The PDK used here is ASAP7 with modified .lib files: the timing, capacitance and power values were changed, while the .lef, .gds and wire RC files are unchanged. All results below are for the modified .lib, and differ from what the original PDK gives.

<file path="src/rtl/byte_coalesce_buffer.sv">
// Merges byte-masked write beats into full words and queues finished words in a small output FIFO.
// Define BYTE_COALESCE_TIMEOUT_EN to auto-flush a partial word after TIMEOUT_CYC idle cycles.
module byte_coalesce_buffer #(
   parameter int DATA_W      = 32,
   parameter int DEPTH       = 4,
   parameter int TIMEOUT_CYC = 16
) (
   input  logic                       clk,
   input  logic                       rst_n,
   input  logic                       in_valid,
   output logic                       in_ready,
   input  logic [DATA_W-1:0]          in_data,
   input  logic [DATA_W/8-1:0]        in_byte_en,
   input  logic                       in_flush,
   output logic                       out_valid,
   input  logic                       out_ready,
   output logic [DATA_W-1:0]          out_data,
   output logic [DATA_W/8-1:0]        out_be,
   output logic [$clog2(DEPTH+1)-1:0] occupancy,
   output logic                       merging
);

   localparam int NBYTES = DATA_W / 8;
   localparam int OCC_W  = $clog2(DEPTH + 1);
   localparam int PTR_W  = $clog2(DEPTH);
   localparam logic [OCC_W-1:0] DEPTH_C  = OCC_W'(DEPTH);
   localparam logic [PTR_W-1:0] PTR_LAST = PTR_W'(DEPTH - 1);

   if ((DATA_W % 8) != 0 || DATA_W < 16) begin : g_bad_width
      $error("byte_coalesce_buffer: DATA_W must be a multiple of 8 and >= 16");
   end
   if (DEPTH < 2) begin : g_bad_depth
      $error("byte_coalesce_buffer: DEPTH must be >= 2");
   end
   if (TIMEOUT_CYC < 1) begin : g_bad_timeout
      $error("byte_coalesce_buffer: TIMEOUT_CYC must be >= 1");
   end

   typedef enum logic {IDLE, MERGING} state_e;

   state_e              state_q, state_d;
   logic [DATA_W-1:0]   acc_data_q, acc_data_d;
   logic [NBYTES-1:0]   acc_mask_q, acc_mask_d;
   logic [DATA_W-1:0]   mem_data_q [DEPTH];
   logic [NBYTES-1:0]   mem_be_q   [DEPTH];
   logic [PTR_W-1:0]    wr_ptr_q, rd_ptr_q;
   logic [OCC_W-1:0]    count_q, count_d;

   logic                accept, push, pop;
   logic [DATA_W-1:0]   merged, push_data;
   logic [NBYTES-1:0]   nmask, push_be;

   assign in_ready  = (count_q < DEPTH_C);
   assign out_valid = (count_q != '0);
   assign out_data  = mem_data_q[rd_ptr_q];
   assign out_be    = mem_be_q[rd_ptr_q];
   assign occupancy = count_q;
   assign merging   = (state_q == MERGING);

   assign accept = in_valid & in_ready;
   assign pop    = out_valid & out_ready;
   assign nmask  = acc_mask_q | in_byte_en;

   always_comb begin
      merged = acc_data_q;
      for (int i = 0; i < NBYTES; i++) begin
         if (in_byte_en[i]) merged[8*i +: 8] = in_data[8*i +: 8];
      end
   end

`ifdef BYTE_COALESCE_TIMEOUT_EN
   localparam int TMO_W = $clog2(TIMEOUT_CYC + 1);
   localparam logic [TMO_W-1:0] TMO_LAST = TMO_W'(TIMEOUT_CYC - 1);
   logic [TMO_W-1:0] tmo_q, tmo_d;
`endif

   // Next-state: an accepted beat always wins over a timeout push in the same cycle.
   always_comb begin
      acc_data_d = acc_data_q;
      acc_mask_d = acc_mask_q;
      push       = 1'b0;
      push_data  = '0;
      push_be    = '0;
`ifdef BYTE_COALESCE_TIMEOUT_EN
      tmo_d      = tmo_q;
`endif
      if (accept) begin
`ifdef BYTE_COALESCE_TIMEOUT_EN
         tmo_d = '0;
`endif
         if ((&nmask) || (in_flush && (|nmask))) begin
            push       = 1'b1;
            push_data  = merged;
            push_be    = nmask;
            acc_data_d = '0;
            acc_mask_d = '0;
         end else if (|nmask) begin
            acc_data_d = merged;
            acc_mask_d = nmask;
         end
      end
`ifdef BYTE_COALESCE_TIMEOUT_EN
      else if (state_q == MERGING) begin
         if (tmo_q >= TMO_LAST) begin
            if (in_ready) begin
               push       = 1'b1;
               push_data  = acc_data_q;
               push_be    = acc_mask_q;
               acc_data_d = '0;
               acc_mask_d = '0;
               tmo_d      = '0;
            end
         end else begin
            tmo_d = tmo_q + 1'b1;
         end
      end
`endif
      state_d = (acc_mask_d != '0) ? MERGING : IDLE;
      count_d = count_q + OCC_W'(push) - OCC_W'(pop);
   end

   always_ff @(posedge clk or negedge rst_n) begin
      if (!rst_n) begin
         state_q    <= IDLE;
         acc_data_q <= '0;
         acc_mask_q <= '0;
         count_q    <= '0;
         wr_ptr_q   <= '0;
         rd_ptr_q   <= '0;
`ifdef BYTE_COALESCE_TIMEOUT_EN
         tmo_q      <= '0;
`endif
         for (int i = 0; i < DEPTH; i++) begin
            mem_data_q[i] <= '0;
            mem_be_q[i]   <= '0;
         end
      end else begin
         state_q    <= state_d;
         acc_data_q <= acc_data_d;
         acc_mask_q <= acc_mask_d;
         count_q    <= count_d;
`ifdef BYTE_COALESCE_TIMEOUT_EN
         tmo_q      <= tmo_d;
`endif
         if (push) begin
            mem_data_q[wr_ptr_q] <= push_data;
            mem_be_q[wr_ptr_q]   <= push_be;
            wr_ptr_q <= (wr_ptr_q == PTR_LAST) ? '0 : wr_ptr_q + 1'b1;
         end
         if (pop) begin
            rd_ptr_q <= (rd_ptr_q == PTR_LAST) ? '0 : rd_ptr_q + 1'b1;
         end
      end
   end

endmodule
</file>
<file path="config.mk">
export PLATFORM = asap7
export DESIGN_NAME = byte_coalesce_buffer
export DESIGN_NICKNAME = d
export VERILOG_FILES = /design/src/rtl/byte_coalesce_buffer.sv
export SDC_FILE = /design/constraint.sdc
export NUM_CORES = 1
export LEC_CHECK = 0
export BUFFER_PORTS_ARGS = -buffer_cell BUFx2_ASAP7_75t_R
export CAP_MARGIN = 30
export CORE_UTILIZATION = 50
export CORNER = TC
export DETAILED_ROUTE_END_ITERATION = 16
export GPL_TIMING_DRIVEN = 0
export HOLD_SLACK_MARGIN = 15.0
export PLACE_DENSITY = 0.66
export SYNTH_ARGS = -nofsm -noshare
export SYNTH_HDL_FRONTEND = slang
export SYNTH_SLANG_ARGS = --single-unit
export TC_NLDM_LIB_FILES = /design/modified/asap7sc7p5t_AO_RVT_TT_nldm_211120.lib /design/modified/asap7sc7p5t_INVBUF_RVT_TT_nldm_220122.lib /design/modified/asap7sc7p5t_OA_RVT_TT_nldm_211120.lib /design/modified/asap7sc7p5t_SIMPLE_RVT_TT_nldm_211120.lib /design/modified/asap7sc7p5t_SEQ_RVT_TT_nldm_220123.lib
</file>
<file path="constraint.sdc">
# times in ps, capacitances in fF
create_clock -name clk -period 580 [get_ports clk]
set_input_delay 0 -clock clk [delete_from_list [all_inputs] [get_ports clk]]
set_output_delay 0 -clock clk [all_outputs]
set_load 5 [all_outputs]
</file>
<file path="asap7_excerpts/config.mk">
# Excerpt of asap7/config.mk
# A value set with ?= is a default, which the design's own settings replace.
export DONT_USE_CELLS          = *x1p*_ASAP7* *xp*_ASAP7*
export DONT_USE_CELLS          += SDF* ICG*
export MIN_ROUTING_LAYER       ?= M2
export MIN_CLK_ROUTING_LAYER   ?= M4
export MAX_ROUTING_LAYER       ?= M7
</file>
<file path="asap7_excerpts/tech.lef">
# Excerpt of asap7/lef/asap7_tech_1x_201209.lef
LAYER M1
  TYPE ROUTING ;
  DIRECTION VERTICAL ;
  PITCH 0.036 ;
  WIDTH 0.018 ;
END M1
LAYER M2
  TYPE ROUTING ;
  DIRECTION HORIZONTAL ;
  WIDTH 0.018 ;
  PITCH 0.045 0.036 ;
END M2
LAYER M3
  TYPE ROUTING ;
  DIRECTION VERTICAL ;
  PITCH 0.036 ;
  WIDTH 0.018 ;
END M3
LAYER M4
  TYPE ROUTING ;
  DIRECTION HORIZONTAL ;
  PITCH 0.048 ;
  WIDTH 0.024 ;
END M4
LAYER M5
  TYPE ROUTING ;
  DIRECTION VERTICAL ;
  PITCH 0.048 ;
  WIDTH 0.024 ;
END M5
LAYER M6
  TYPE ROUTING ;
  DIRECTION HORIZONTAL ;
  PITCH 0.064 ;
  WIDTH 0.032 ;
END M6
LAYER M7
  TYPE ROUTING ;
  DIRECTION VERTICAL ;
  PITCH 0.064 ;
  WIDTH 0.032 ;
  TYPE ROUTING ;
  DIRECTION VERTICAL ;
END M7
# Excerpt of asap7/lef/asap7sc7p5t_28_R_1x_220121a.lef
SITE asap7sc7p5t
  CLASS CORE ;
  SIZE 0.054 BY 0.270 ;
END asap7sc7p5t
</file>
<file path="asap7_excerpts/setRC.tcl">
# Excerpt of asap7/setRC.tcl
# Resistance in kohm and capacitance in fF, per um of wire. Final timing uses extracted values instead.
set_layer_rc -layer M2 -resistance 4.62311E-02 -capacitance 1.84542E-01
set_layer_rc -layer M3 -resistance 3.63251E-02 -capacitance 1.53955E-01
set_layer_rc -layer M4 -resistance 2.03083E-02 -capacitance 1.89434E-01
set_layer_rc -layer M5 -resistance 1.93005E-02 -capacitance 1.71593E-01
set_layer_rc -layer M6 -resistance 1.18619E-02 -capacitance 1.76146E-01
set_layer_rc -layer M7 -resistance 1.25311E-02 -capacitance 1.47030E-01
set_wire_rc -signal -resistance 3.23151E-02 -capacitance 1.73323E-01
set_wire_rc -clock -resistance 5.13971E-02 -capacitance 1.44549E-01
</file>
<file path="asap7_excerpts/modified/cells.lib">
/* Modified .lib (not the original ASAP7 values) */
/* Excerpt of the modified library that the flow read. Cells: for some kinds of gate, the type with
   the most total area after synthesis (run 1). Some cells of the worst setup path after layout (run
   1) are included. Delay tables are given for some arcs of that path, cut to the rows and columns
   near its slews and loads. Where several tables fit an arc's edges, the slowest sets its delay;
   tables that set no delay on this path are left out. Further tables are examples, with their first
   few index points only. All files have the units and conditions of the first. Everything else is
   left out. */
/* /design/modified/asap7sc7p5t_AO_RVT_TT_nldm_211120.lib (modified) */
library (asap7sc7p5t_AO_RVT_TT_nldm_211120) {
  delay_model : table_lookup;
  capacitive_load_unit (1,ff);
  leakage_power_unit : "1pW";
  time_unit : "1ps";
  voltage_unit : "1V";
  input_threshold_pct_fall : 50;
  input_threshold_pct_rise : 50;
  nom_voltage : 0.7;
  output_threshold_pct_fall : 50;
  output_threshold_pct_rise : 50;
  slew_lower_threshold_pct_fall : 10;
  slew_lower_threshold_pct_rise : 10;
  slew_upper_threshold_pct_fall : 90;
  slew_upper_threshold_pct_rise : 90;
  lu_table_template (delay_template_7x7_x1) {
    variable_1 : input_net_transition;
    variable_2 : total_output_net_capacitance;
  }
  power_lut_template (power_template_7x7_x1) {
    variable_1 : input_transition_time;
    variable_2 : total_output_net_capacitance;
  }
  cell (AO31x2_ASAP7_75t_R) {
    area : 0.23328;
    leakage_power () {
      value : 221.133;
    }
    pin (Y) {
      direction : output;
      function : "(A1 * A2 * A3) + (B)";
      internal_power () {
        related_pin : "B";
        when : "(!A1 * !A2 * !A3)";
        rise_power (power_template_7x7_x1) {
          index_1 ("5, 10");
          index_2 ("1.44, 2.88, 5.76");
          values ( \
            "0.227384, 0.240745, 0.252964", \
            "0.213202, 0.225731, 0.240004" \
          );
        }
      }
    }
    pin (A1) {
      direction : input;
      capacitance : 1.34015;
    }
    pin (A2) {
      direction : input;
      capacitance : 1.24744;
    }
    pin (A3) {
      direction : input;
      capacitance : 1.23499;
    }
    pin (B) {
      direction : input;
      capacitance : 1.10325;
    }
  }
  cell (AOI221x1_ASAP7_75t_R) {
    area : 0.20412;
    pin (Y) {
      direction : output;
      function : "(!A1 * !B1 * !C) + (!A1 * !B2 * !C) + (!A2 * !B1 * !C) + (!A2 * !B2 * !C)";
      timing () {
        related_pin : "C";
        timing_sense : negative_unate;
        timing_type : combinational;
        when : "(A1 * !A2 * B1 * !B2)";
        cell_fall (delay_template_7x7_x1) {
          index_1 ("20, 40, 80");
          index_2 ("1.44, 2.88");
          values ( \
            "19.5046, 27.0843", \
            "25.8419, 34.3518", \
            "34.8239, 46.3343" \
          );
        }
      }
    }
    pin (A1) {
      direction : input;
      capacitance : 1.06756;
    }
    pin (A2) {
      direction : input;
      capacitance : 1.01091;
    }
    pin (B1) {
      direction : input;
      capacitance : 1.06717;
    }
    pin (B2) {
      direction : input;
      capacitance : 1.01774;
    }
    pin (C) {
      direction : input;
      capacitance : 1.0518;
    }
  }
}
/* /design/modified/asap7sc7p5t_INVBUF_RVT_TT_nldm_220122.lib (modified) */
library (asap7sc7p5t_INVBUF_RVT_TT_nldm_211120) {
  lu_table_template (delay_template_7x7_x1) {
    variable_1 : input_net_transition;
    variable_2 : total_output_net_capacitance;
  }
  cell (BUFx2_ASAP7_75t_R) {
    area : 0.0729;
    leakage_power () {
      value : 215.553;
    }
    pin (Y) {
      direction : output;
      function : "A";
    }
    pin (A) {
      direction : input;
      capacitance : 0.65182;
    }
  }
  cell (BUFx3_ASAP7_75t_R) {
    area : 0.08748;
    pin (Y) {
      direction : output;
      function : "A";
      timing () {
        related_pin : "A";
        timing_sense : positive_unate;
        timing_type : combinational;
        cell_fall (delay_template_7x7_x1) {
          index_1 ("40, 80, 160");
          index_2 ("11.52, 23.04, 46.08");
          values ( \
            "29.1919, 38.1138, 55.8659", \
            "35.7269, 44.7364, 62.4957", \
            "44.7245, 53.8756, 71.6596" \
          );
        }
      }
    }
    pin (A) {
      direction : input;
      capacitance : 0.7681;
    }
  }
  cell (INVx1_ASAP7_75t_R) {
    area : 0.04374;
    leakage_power () {
      value : 48.0893;
    }
    pin (Y) {
      direction : output;
      function : "!A";
      timing () {
        related_pin : "A";
        timing_sense : negative_unate;
        timing_type : combinational;
        cell_rise (delay_template_7x7_x1) {
          index_1 ("5, 10, 20, 40");
          index_2 ("0.72, 1.44, 2.88");
          values ( \
            "6.00922, 8.56189, 13.5507", \
            "7.56844, 10.1058, 15.0622", \
            "10.0861, 13.2837, 18.4132", \
            "13.6502, 18.0078, 24.5654" \
          );
        }
      }
    }
    pin (A) {
      direction : input;
      capacitance : 0.719116;
    }
  }
}
/* /design/modified/asap7sc7p5t_OA_RVT_TT_nldm_211120.lib (modified) */
library (asap7sc7p5t_OA_RVT_TT_nldm_211120) {
  lu_table_template (delay_template_7x7_x1) {
    variable_1 : input_net_transition;
    variable_2 : total_output_net_capacitance;
  }
  power_lut_template (power_template_7x7_x1) {
    variable_1 : input_transition_time;
    variable_2 : total_output_net_capacitance;
  }
  cell (OA21x2_ASAP7_75t_R) {
    area : 0.10206;
    leakage_power () {
      value : 197.382;
    }
    pin (Y) {
      direction : output;
      function : "(A1 * B) + (A2 * B)";
      timing () {
        related_pin : "A1";
        timing_sense : positive_unate;
        timing_type : combinational;
        cell_rise (delay_template_7x7_x1) {
          index_1 ("5, 10");
          index_2 ("1.44, 2.88, 5.76");
          values ( \
            "17.2486, 20.2644, 25.4988", \
            "18.4923, 21.5061, 26.734" \
          );
        }
      }
      internal_power () {
        related_pin : "B";
        when : "(!A1 * A2)";
        rise_power (power_template_7x7_x1) {
          index_1 ("5, 10, 20");
          index_2 ("1.44, 2.88, 5.76");
          values ( \
            "0.152752, 0.160134, 0.167623", \
            "0.149496, 0.156655, 0.164336", \
            "0.145816, 0.14913, 0.157472" \
          );
        }
      }
    }
    pin (A1) {
      direction : input;
      capacitance : 0.460388;
    }
    pin (A2) {
      direction : input;
      capacitance : 0.48546;
    }
    pin (B) {
      direction : input;
      capacitance : 0.475303;
    }
  }
}
/* /design/modified/asap7sc7p5t_SIMPLE_RVT_TT_nldm_211120.lib (modified) */
library (asap7sc7p5t_SIMPLE_RVT_TT_nldm_211120) {
  lu_table_template (delay_template_7x7_x1) {
    variable_1 : input_net_transition;
    variable_2 : total_output_net_capacitance;
  }
  cell (AND4x1_ASAP7_75t_R) {
    area : 0.10206;
    leakage_power () {
      value : 116.081;
    }
    pin (Y) {
      direction : output;
      function : "(A * B * C * D)";
      timing () {
        related_pin : "A";
        timing_sense : positive_unate;
        timing_type : combinational;
        cell_rise (delay_template_7x7_x1) {
          index_1 ("5, 10");
          index_2 ("0.72, 1.44");
          values ( \
            "33.5486, 38.8033", \
            "34.9865, 40.2862" \
          );
        }
      }
    }
    pin (A) {
      direction : input;
      capacitance : 0.588674;
    }
    pin (B) {
      direction : input;
      capacitance : 0.546996;
    }
    pin (C) {
      direction : input;
      capacitance : 0.543811;
    }
    pin (D) {
      direction : input;
      capacitance : 0.562101;
    }
  }
  cell (FAx1_ASAP7_75t_R) {
    area : 0.20412;
    leakage_power () {
      value : 222.798;
    }
    pin (CON) {
      direction : output;
      function : "(!A * !B) + (!A * !CI) + (!B * !CI)";
      timing () {
        related_pin : "CI";
        timing_sense : negative_unate;
        timing_type : combinational;
        when : "(A * !B)";
        cell_fall (delay_template_7x7_x1) {
          index_1 ("20, 40");
          index_2 ("0.72, 1.44, 2.88, 5.76");
          values ( \
            "21.1515, 25.983, 35.4929, 54.0303", \
            "27.3746, 33.2404, 42.7435, 61.5045" \
          );
        }
      }
    }
    pin (SN) {
      direction : output;
      function : "(A * B * !CI) + (A * !B * CI) + (!A * B * CI) + (!A * !B * !CI)";
    }
    pin (A) {
      direction : input;
      capacitance : 2.08273;
    }
    pin (B) {
      direction : input;
      capacitance : 2.27625;
    }
    pin (CI) {
      direction : input;
      capacitance : 1.70368;
    }
  }
  cell (NAND2x1_ASAP7_75t_R) {
    area : 0.08748;
    leakage_power () {
      value : 141.415;
    }
    pin (Y) {
      direction : output;
      function : "(!A) + (!B)";
      timing () {
        related_pin : "B";
        timing_sense : negative_unate;
        timing_type : combinational;
        cell_rise (delay_template_7x7_x1) {
          index_1 ("20, 40, 80");
          index_2 ("1.44, 2.88, 5.76");
          values ( \
            "18.6257, 25.1432, 37.9069", \
            "24.9887, 33.1737, 46.416", \
            "34.0731, 45.1615, 62.0296" \
          );
        }
      }
    }
    pin (A) {
      direction : input;
      capacitance : 0.851557;
    }
    pin (B) {
      direction : input;
      capacitance : 0.851685;
    }
  }
  cell (NOR2x1_ASAP7_75t_R) {
    area : 0.08748;
    leakage_power () {
      value : 117.35;
    }
    pin (Y) {
      direction : output;
      function : "(!A * !B)";
      timing () {
        related_pin : "A";
        timing_sense : negative_unate;
        timing_type : combinational;
        cell_rise (delay_template_7x7_x1) {
          index_1 ("5, 10");
          index_2 ("0.72, 1.44");
          values ( \
            "10.1608, 13.2324", \
            "11.8069, 14.9027" \
          );
        }
      }
    }
    pin (A) {
      direction : input;
      capacitance : 0.881197;
    }
    pin (B) {
      direction : input;
      capacitance : 0.895118;
    }
  }
  cell (OR4x1_ASAP7_75t_R) {
    area : 0.10206;
    leakage_power () {
      value : 99.4861;
    }
    pin (Y) {
      direction : output;
      function : "(A) + (B) + (C) + (D)";
      timing () {
        related_pin : "A";
        timing_sense : positive_unate;
        timing_type : combinational;
        cell_rise (delay_template_7x7_x1) {
          index_1 ("5, 10");
          index_2 ("0.72, 1.44");
          values ( \
            "12.0119, 14.7404", \
            "13.5203, 16.2359" \
          );
        }
      }
    }
    pin (A) {
      direction : input;
      capacitance : 0.572328;
    }
    pin (B) {
      direction : input;
      capacitance : 0.529781;
    }
    pin (C) {
      direction : input;
      capacitance : 0.525866;
    }
    pin (D) {
      direction : input;
      capacitance : 0.544543;
    }
  }
  cell (TIEHIx1_ASAP7_75t_R) {
    area : 0.04374;
    leakage_power () {
      value : 1.59584;
    }
    pin (H) {
      direction : output;
      function : "1";
    }
  }
  cell (XNOR2x2_ASAP7_75t_R) {
    area : 0.16038;
    leakage_power () {
      value : 272.018;
    }
    pin (Y) {
      direction : output;
      function : "(A * B) + (!A * !B)";
      timing () {
        related_pin : "A";
        timing_sense : positive_unate;
        timing_type : combinational;
        when : "B";
        cell_rise (delay_template_7x7_x1) {
          index_1 ("5, 10");
          index_2 ("1.44, 2.88");
          values ( \
            "21.2269, 24.8092", \
            "22.3461, 25.928" \
          );
        }
      }
    }
    pin (A) {
      direction : input;
      capacitance : 0.836483;
    }
    pin (B) {
      direction : input;
      capacitance : 0.808699;
    }
  }
}
/* /design/modified/asap7sc7p5t_SEQ_RVT_TT_nldm_220123.lib (modified) */
library (asap7sc7p5t_SEQ_RVT_TT_nldm_220123) {
  lu_table_template (delay_template_7x7) {
    variable_1 : input_net_transition;
    variable_2 : total_output_net_capacitance;
  }
  power_lut_template (passive_power_template_7x1) {
    variable_1 : input_transition_time;
  }
  cell (DFFASRHQNx1_ASAP7_75t_R) {
    area : 0.37908;
    leakage_power () {
      value : 447.26;
    }
    pin (QN) {
      direction : output;
      function : "IQN";
      timing () {
        related_pin : "CLK";
        timing_sense : non_unate;
        timing_type : rising_edge;
        cell_fall (delay_template_7x7) {
          index_1 ("10, 20");
          index_2 ("5.76, 11.52, 23.04");
          values ( \
            "96.3782, 121.673, 167.037", \
            "100.313, 125.61, 170.976" \
          );
        }
      }
    }
    pin (CLK) {
      direction : input;
      capacitance : 0.374948;
      internal_power () {
        when : "(!D * !RESETN * !SETN * !QN)";
        rise_power (passive_power_template_7x1) {
          index_1 ("5, 10");
          values ( \
            "0.293715, 0.290519" \
          );
        }
      }
    }
    pin (D) {
      direction : input;
      capacitance : 0.45496;
    }
    pin (RESETN) {
      direction : input;
      capacitance : 0.59923;
    }
    pin (SETN) {
      direction : input;
      capacitance : 0.874355;
    }
    ff (IQN,IQNN) {
      clear : "!SETN";
      clocked_on : "CLK";
      next_state : "!D";
      preset : "!RESETN";
    }
  }
}
</file>
Results with the modified .lib:
# Use of the excerpt's cells after synthesis (run 1)
[synth_cell_usage]
columns = ["cell", "n", "total_area_um2"]
rows = [
  ["DFFASRHQNx1", 188, 71.267],
  ["AO31x2", 128, 29.860],
  ["OA21x2", 134, 13.676],
  ["INVx1", 184, 8.048],
  ["NOR2x1", 72, 6.299],
  ["BUFx2", 74, 5.395],
  ["NAND2x1", 38, 3.324],
  ["BUFx3", 23, 2.012],
  ["AND4x1", 19, 1.939],
  ["XNOR2x2", 5, 0.802],
  ["OR4x1", 7, 0.714],
  ["AOI221x1", 1, 0.204],
  ["FAx1", 1, 0.204],
  ["TIEHIx1", 1, 0.044],
  ["other types (19)", 218, 23.211],
  ["all cells", 1093, 166.999],
]

# Slew, load and delay along the final worst setup path (run 1)
# Loads are pin plus wire capacitance. Wire resistance can move a delay away from a plain table lookup.
[layout_launch]
path_type = "register -> register"
launch_clock_arrival_ps = 64.0
[layout_path_arcs]
columns = ["cell", "pins", "edge_in_out", "input_wire_delay_ps", "in_slew_ps", "load_fF", "arc_delay_ps", "out_arrival_ps"]
rows = [
  ["DFFASRHQNx1", "CLK to QN", "rise to fall", 0.0, 12.0, 6.95, 101.7, 165.7],
  ["NAND2x1", "B to Y", "fall to rise", 1.6, 78.3, 3.35, 47.2, 214.4],
  ["AOI221x1", "C to Y", "rise to fall", 0.5, 55.2, 2.16, 34.0, 249.0],
  ["BUFx3", "A to Y", "fall to fall", 0.1, 41.8, 14.23, 29.9, 278.9],
  ["AO21x2", "A2 to Y", "fall to fall", 0.9, 29.0, 3.77, 36.8, 316.7],
  ["AOI21x1", "A1 to Y", "fall to rise", 0.3, 20.4, 1.74, 18.3, 335.2],
  ["FAx1", "CI to CON", "rise to fall", 0.1, 31.5, 1.44, 30.2, 365.4],
  ["MAJx2", "B to Y", "fall to fall", 0.1, 41.5, 0.82, 42.6, 408.2],
  ["INVx1", "A to Y", "fall to rise", 0.1, 12.7, 0.61, 7.8, 416.1],
]
[layout_path_end]
arrival_time_ps = 416.1
required_ps = 625.4
path_slack_ps = 209.3

Results with the modified .lib:
==> run_results.csv, run 1 <==
group,metric,value,unit
clock_network,ctsHoldBuffers,226,
clock_network,cts_buffer_depth,2,
sta,final.setup.tns,0,ps
synthesis,postSynthAreaPerCell,0.153,µm²
power_and_ir_drop,power,0.00283,W
drt,wl_per_cell,2.37,µm
synthesis,synth-simple-area-share,8.31,%
sta,period_minus_slack,371,ps
sta,timing.final.crit_share,63.9,%
synthesis,synthesis.area,167,µm²
status,outcome,"finished, final reports clean",
power_and_ir_drop,seq_power_share,29.8,%
floorplanning,die_x,20.3,µm
sta,worstMarginPinSlew,134,ps
drt,dr.pass1.iters,3,
sta,hold_viol_final,0,
worst_setup_path,start_kind,"flip-flop",
place,io_buffers,78,
drt,vias,12700,
power_and_ir_drop,power_switching,0.00110,W
worst_hold_path,min_path_type,"input pin to flip-flop",
synthesis,synth_comb_area_leader,"compound AO/OA/AOI/OAI gates",
clock_network,path_clk_slew,12,ps
synthesis,netlist_instances,1093,
grt,grt_overflow,0,
drt,routed_wl,4160,µm
drt,drt-initial-drc-count,189,
cells_and_area,n_antenna_cell,0,
clock_network,post_cts.repair.setup_buffers,0,
worst_setup_path,r2r-end,"occupancy[2]",
run,cap_viol_max_count,0,
sta,rsz0062_at_grt,"false",
clock_network,htree_levels,4,
power_and_ir_drop,swShare,38.9,%
sta,slew_headroom,58.2,%
grt,grt_pass1_vias,11600,
sta,finalSetupViolations,0,
worst_setup_path,cp.required,625,ps
worst_setup_path,cp_num_buf_inv,2,
synthesis,ys_types,33,
floorplanning,die_area,411,µm²
worst_setup_path,cp_max_fo,10,
power_and_ir_drop,powerDensity,13600,nW/µm²
floorplanning,core_region_area,329,µm²
power_and_ir_drop,p_int,0.00173,W
synthesis,synth_ff_type,"DFFASRHQNx1",
sta,clock.fmax,2700,MHz
sta,finClkSkew,4.30,ps
synthesis,synth_xor_area_share,0.585,%
place,place.gp.congestion,0.562,
grt,grt_pass1_wl,6280,µm
cells_and_area,layout-area-overhead-vs-synth,24.5,%
cells_and_area,drive_gt1_share,46.8,%
drt,avgViaCountPerCell,7.26,
synthesis,synth_fa_ha_area_share,0.201,%
grt,grtUsageTotal,12.4,%
synthesis,yosys_warnings,1,
worst_setup_path,path_class,"flip-flop to flip-flop",
clock_network,clkLatencyLatePin,64,ps
synthesis,synth_compound_area_share,38.4,%
power_and_ir_drop,power_frac_comb,59.4,%
worst_setup_path,worst-path-stages,8,
power_and_ir_drop,p_leak,185,nW
drt,ant_nets,0,
cells_and_area,final_nets,1647,
sta,slew_viol_final,0,
worst_setup_path,worst_path_largest_cell_delay,102,ps
floorplanning,io_pins,83,
worst_setup_path,endpoint,"occupancy[2]",
grt,use_m4,2.33,%
floorplanning,start_util,50.7,%
drt,drcViolationCount,0,
cells_and_area,fill_cells,1726,
worst_hold_path,hold_depth,6,
worst_setup_path,crit_start,"occupancy[2]",
worst_setup_path,cp-end-kind,"flip-flop",
synthesis,ys_ff_latch,188,
worst_setup_path,cp_cell_sequence,"NAND2x1, AOI221x1, BUFx3, AO21x2, AOI21x1, FAx1, MAJx2, INVx1",
worst_setup_path,path_delay_family,"flip-flops",
worst_setup_path,cp_data_arrival_time,416,ps
worst_setup_path,critPathSlowestCell,"DFFASRHQNx1",
clock_network,clockRootBuffer,"BUFx4",
clock_network,numCtsBuffers,17,
worst_setup_path,r2r_cells,8,
grt,grt_use_m2,29.0,%
synthesis,async_reset_ff_share,100,%
synthesis,yosysSeqAreaShare,42.7,%
place,dpl.hpwl,2730,µm
floorplanning,core.rowCount,67,
clock_network,post_cts_resized,0,
clock_network,cts.sinks,188,
power_and_ir_drop,irDropWorstVdd,0.00414,V
grt,grt_use_m3,26.6,%
grt,grt_max_degree,70,
floorplanning,die_y,20.3,µm
power_and_ir_drop,clockPowerShare,10.8,%
clock_network,cts_tree,"done",
worst_setup_path,rrSetupSlack,209,ps
worst_setup_path,r2r_start,"occupancy[2]",
grt,top_usage_layer,"M2",
per-layer routing:
layer  up-vias  wire length (µm)
M3         814              2140
M6           0                 0
M5           0                64
M4          67               427
M7           -                 0
M1        4553                 -
M2        7279              1520
kinds of logic (layout without fill, tap and decap cells):
group	count (synthesis)	after routing
compound gates	455	455
xor+xnor	6	6
fa+ha+maj	2	2
buf+inv	288	626
flops	188	188
other cells	1	188
simple gates	153	153
final cells by class:
cell class | count | area [µm²] | area share (%)
Tie cell | 188 | 8.22 | 3.95
Clock buffer | 27 | 5.41 | 2.60
Buffer | 102 | 8.22 | 3.95
Inverter | 186 | 8.16 | 3.93
Timing Repair Buffer | 306 | 23.1 | 11.1
Sequential cell | 188 | 71.3 | 34.3
Tap cell | 134 | 3.91 | 1.88
Multi-Input combinational cell | 616 | 79.3 | 38.1
Clock inverter | 5 | 0.379 | 0.182
worst min-delay path by stage:
stage | from | endpoint | slack (ps)
after global routing | in_data[25] | mem_data_q[89] | 17
after CTS | in_data[18] | mem_data_q[18] | 16
after global placement | in_valid | acc_mask_q[2] | 40
after floorplan | rst_n | acc_data_q[0] | -25
after detailed placement | rst_n | acc_data_q[19] | 11
final | in_flush | acc_data_q[0] | 19
power by group through the flow:
stage	logic (W)	clock network, W	registers [W]
floorplan	0.00137	0	0.000837
global placement	0.00159	0	0.000846
detailed placement	0.00160	0	0.000848
CTS	0.00167	0.000306	0.000841
global route	0.00174	0.000318	0.000852
finish	0.00168	0.000306	0.000842
per-stage QoR:
stage	hold slack (ps)	cells	instance area (µm²)	worst slack, ps	utilization (%)
floorplan	-24.8	1280	175	195	-
CTS	15.8	1752	208	209	63.2
finish	19.2	1752	208	209	63.2
global route	16.6	1752	208	196	63.2
global placement	40.4	1492	185	214	56.1
detailed placement	11.5	1494	186	212	56.4
synthesized netlist by cell type (3+ instances only):
master | instances | area [µm²]
OA21x2 | 134 | 13.7
AOI21x1 | 17 | 1.98
AND4x1 | 19 | 1.94
OAI22x1 | 32 | 4.67
INVx1 | 184 | 8.05
XNOR2x2 | 5 | 0.802
OR4x1 | 7 | 0.714
DFFASRHQNx1 | 188 | 71.3
NOR2x1 | 72 | 6.30
BUFx3 | 23 | 2.01
AO21x1 | 104 | 9.10
NAND2x1 | 38 | 3.32
AO31x2 | 128 | 29.9
AND2x2 | 7 | 0.612
OA211x2 | 36 | 4.20
BUFx2 | 74 | 5.39
BUFx6f | 3 | 0.437
AND3x1 | 5 | 0.437
sequential cells by signal, indices dropped and copies added (netlist names):
register,cells
rd_ptr_q,2
wr_ptr_q,2
merging,1
acc_data_q,32
mem_data_q,128
occupancy,3
acc_mask_q,4
mem_be_q,16
layout by cell type (no fill, tap or decap), types with 2 or more instances in the layout:
| master | n |
|---|---|
| AND2x2 | 7 |
| AND3x1 | 5 |
| AND4x1 | 19 |
| AO21x1 | 104 |
| AO31x2 | 128 |
| AOI21x1 | 17 |
| BUFx10 | 20 |
| BUFx2 | 377 |
| BUFx24 | 3 |
| BUFx3 | 25 |
| BUFx6f | 3 |
| BUFx8 | 4 |
| DFFASRHQNx1 | 188 |
| INVx1 | 184 |
| INVx2 | 2 |
| INVx3 | 4 |
| NAND2x1 | 38 |
| NOR2x1 | 72 |
| OA211x2 | 36 |
| OA21x2 | 134 |
| OAI22x1 | 32 |
| OR3x1 | 2 |
| OR4x1 | 7 |
| TIEHIx1 | 188 |
| XNOR2x2 | 5 |
worst register-to-register path: stages (launching register included):
cell and delay, ps:
DFFASRHQNx1 102, NAND2x1 49, AOI221x1 35, BUFx3 30, AO21x2 38, AOI21x1 19, FAx1 30, MAJx2 43
INVx1 8
Note: power is estimated with default switching activity, not from simulation.
==> run 2: changes to the inputs <==
Clock period 580 ps to 350 ps, I/O delays scaled along.
Results with the modified .lib:
==> run 2 against run 1 <==
  * Critical path depth increased by 2
  * Global-route usage about the same
  * Setup slack got worse by 190 ps
  * Non-clock buffer count increased by 6
  * Cell area about the same
  * Via count decreased by 1.7%
  * Sequential share of layout area about the same
  * Routed wire length decreased by 0.75%
  * Hold slack got worse by 1.6 ps
  * Sequential power increased by 65%
  * Clock-buffer cell count unchanged
  * Highest routed layer unchanged
==> run_results.csv, run 2 (synthesized netlist as in run 1, its figures left out) <==
group,metric,value,unit
worst_setup_path,cp_cell_sequence,"INVx1, OA222x2, OR2x2, BUFx2, BUFx3, AO21x2, AOI21x1, FAx1, MAJx2, INVx1",
worst_setup_path,cp_data_arrival_time,371,ps
cells_and_area,multi_input_area,79.3,µm²
sta,finalSetupViolations,0,
sta,timing.final.crit_share,94.2,%
floorplanning,core.rowCount,67,
place,place.gp.congestion,0.560,
grt,grt_max_degree,68,
worst_hold_path,min_path_type,"input pin to flip-flop",
drt,vias,12500,
worst_setup_path,cp_num_buf_inv,4,
place,placedCellCount,1494,
grt,grt_overflow,0,
worst_setup_path,cp-end-kind,"flip-flop",
worst_setup_path,cp_max_fo,10,
drt,wl_m2,1530,µm
clock_network,clkLatencyLatePin,66,ps
sta,clock.fmax,3030,MHz
floorplanning,die_area,411,µm²
clock_network,numCtsBuffers,17,
sta,worstMarginPinSlew,165,ps
cells_and_area,fin_cells,1758,
drt,wl_per_cell,2.35,µm
power_and_ir_drop,power_switching,0.00181,W
grt,grt_pass1_wl,6270,µm
clock_network,path_clk_slew,14,ps
sta,finClkSkew,5.12,ps
clock_network,cts.sinks,188,
run,cap_viol_max_count,0,
cells_and_area,final_nets,1653,
drt,ant_nets,0,
worst_setup_path,crit_top_cell,"INVx1",
drt,dr.pass1.iters,4,
cells_and_area,mostFrequentLayoutCells,"BUFx2, DFFASRHQNx1, TIEHIx1",
power_and_ir_drop,seq_power_share,30.0,%
drt,drt-initial-drc-count,277,
place,io_buffers,78,
floorplanning,die_y,20.3,µm
sta,hold_viol_final,0,
worst_setup_path,path_delay_family,"compound AO/OA/AOI/OAI gates",
power_and_ir_drop,swShare,39.1,%
cells_and_area,postLayoutCoreUtil,63.1,%
drt,drcViolationCount,0,
status,outcome,"finished, final reports clean",
cells_and_area,layout_commonest_cell,"BUFx2",
power_and_ir_drop,powerDensity,22300,nW/µm²
cells_and_area,largest_reg_flops,128,
floorplanning,io_pins,83,
sta,rsz0062_at_grt,"false",
worst_setup_path,critPathSlowestCell,"DFFASRHQNx1",
floorplanning,core_region_area,329,µm²
clock_network,clockRootBuffer,"BUFx4",
cells_and_area,drive_gt1_share,47.1,%
grt,grt_pass1_vias,11600,
sta,period_minus_slack,330,ps
power_and_ir_drop,irDropWorstVdd,0.00716,V
worst_setup_path,cp.required,392,ps
sta,slew_headroom,48.4,%
place,dpl.hpwl,2740,µm
clock_network,cts_buffer_depth,2,
worst_setup_path,start_kind,"flip-flop",
power_and_ir_drop,p_leak,184,nW
worst_setup_path,worst_path_largest_cell_delay,74,ps
drt,top_layer_used,"M5",
power_and_ir_drop,power_frac_comb,60.1,%
clock_network,htree_levels,4,
sta,slew_viol_final,0,
cells_and_area,largest_register,"mem_data_q",
cells_and_area,fill_cells,1749,
power_and_ir_drop,p_int,0.00283,W
cells_and_area,layout-area-overhead-vs-synth,24.4,%
drt,wl_m4,408,µm
clock_network,cts_tree,"done",
cells_and_area,seq_area,71.3,µm²
floorplanning,start_util,50.7,%
cells_and_area,n_antenna_cell,0,
power_and_ir_drop,clockPowerShare,9.9,%
floorplanning,die_x,20.3,µm
drt,avgViaCountPerCell,7.11,
drt,routed_wl,4130,µm
cells_and_area,top_regs,"mem_data_q x128, acc_data_q x32, mem_be_q x16",
worst_setup_path,path_class,"flip-flop to flip-flop",
drt,wl_m3,2110,µm
grt,grtUsageTotal,12.4,%
## run 2: changes by cell type in the layout (fill, tap and decap cells not counted)
cell	previous run	this run
BUFx2	377	381
BUFx24	3	2
BUFx8	4	3
INVx4	1	0
BUFx3	25	30
INVx2	2	3
INVx3	4	5
BUFx10	20	18
INVx1	184	183
BUFx5	0	1
## run 2: worst reg2reg max path, delay by kind of cell, from the launching register on
kind | cells | stage delay [ps]
compound gates | 3 | 87
fa+ha+maj | 2 | 64
buf+inv | 4 | 61
flops | 1 | 74
simple gates | 1 | 21
## run 2: layout make-up
cell class	instances	area share, %
tie cells	188	3.96
plain buffers	102	3.97
inverters	186	3.94
flip-flops and latches	188	34.3
clock buffers	27	2.27
well taps	134	1.88
clock inverters	5	0.175
multi-input cells	616	38.2
repair buffers	312	11.3
## run 2: path summary, 6_finish.rpt
path                       cells after the start  slack, ps            from               to
max in group asynchronous                     11        222           rst_n   mem_data_q[79]
min                                            7         18     in_data[31]  mem_data_q[127]
max reg2reg                                   10         20   acc_mask_q[1]     occupancy[2]
min in group asynchronous                     10         24           rst_n   mem_data_q[30]
min reg2reg                                    1         63  acc_data_q[29]   acc_data_q[29]
max                                           10         20   acc_mask_q[1]     occupancy[2]
## run 2: metrics by stage
stage | area [µm²] | hold WS (ps) | TNS, ps | power, W | setup WS (ps)
global route | 208 | 15.9 | 0 | 0.00478 | 5.59
CTS | 208 | 15.0 | 0 | 0.00463 | 2.61
detailed placement | 186 | 12.3 | -39.4 | 0.00406 | -21.6
floorplan | 175 | -24.8 | -45.9 | 0.00365 | -25.5
global placement | 185 | 40.0 | -38.6 | 0.00405 | -22.1
finish | 208 | 17.5 | 0 | 0.00464 | 20.3
## run 2: power groups by stage
| stage | sequential (W) | combinational [W] | clock (W) |
|---|---|---|---|
| detailed placement | 0.00141 | 0.00266 | 0 |
| global route | 0.00141 | 0.00289 | 0.000479 |
| CTS | 0.00139 | 0.00278 | 0.000460 |
| finish | 0.00139 | 0.00279 | 0.000457 |
| floorplan | 0.00139 | 0.00226 | 0 |
| global placement | 0.00140 | 0.00264 | 0 |
## run 2: repair_timing
item                       CTS  global route
resized for setup            0             1
hold endpoints to repair   357             0
hold buffers               229             0
pin swaps                    0             3
setup endpoints to repair    2             2
setup buffers                1             2
## run 2: routing by layer
| metal | vias to the layer above | global-route usage [%] |
|---|---|---|
| M7 | - | 0 |
| M6 | 0 | 0 |
| M5 | 0 | 2.38 |
| M4 | 82 | 2.05 |
| M3 | 766 | 26.1 |
| M2 | 7080 | 29.7 |
| M1 | 4563 | - |
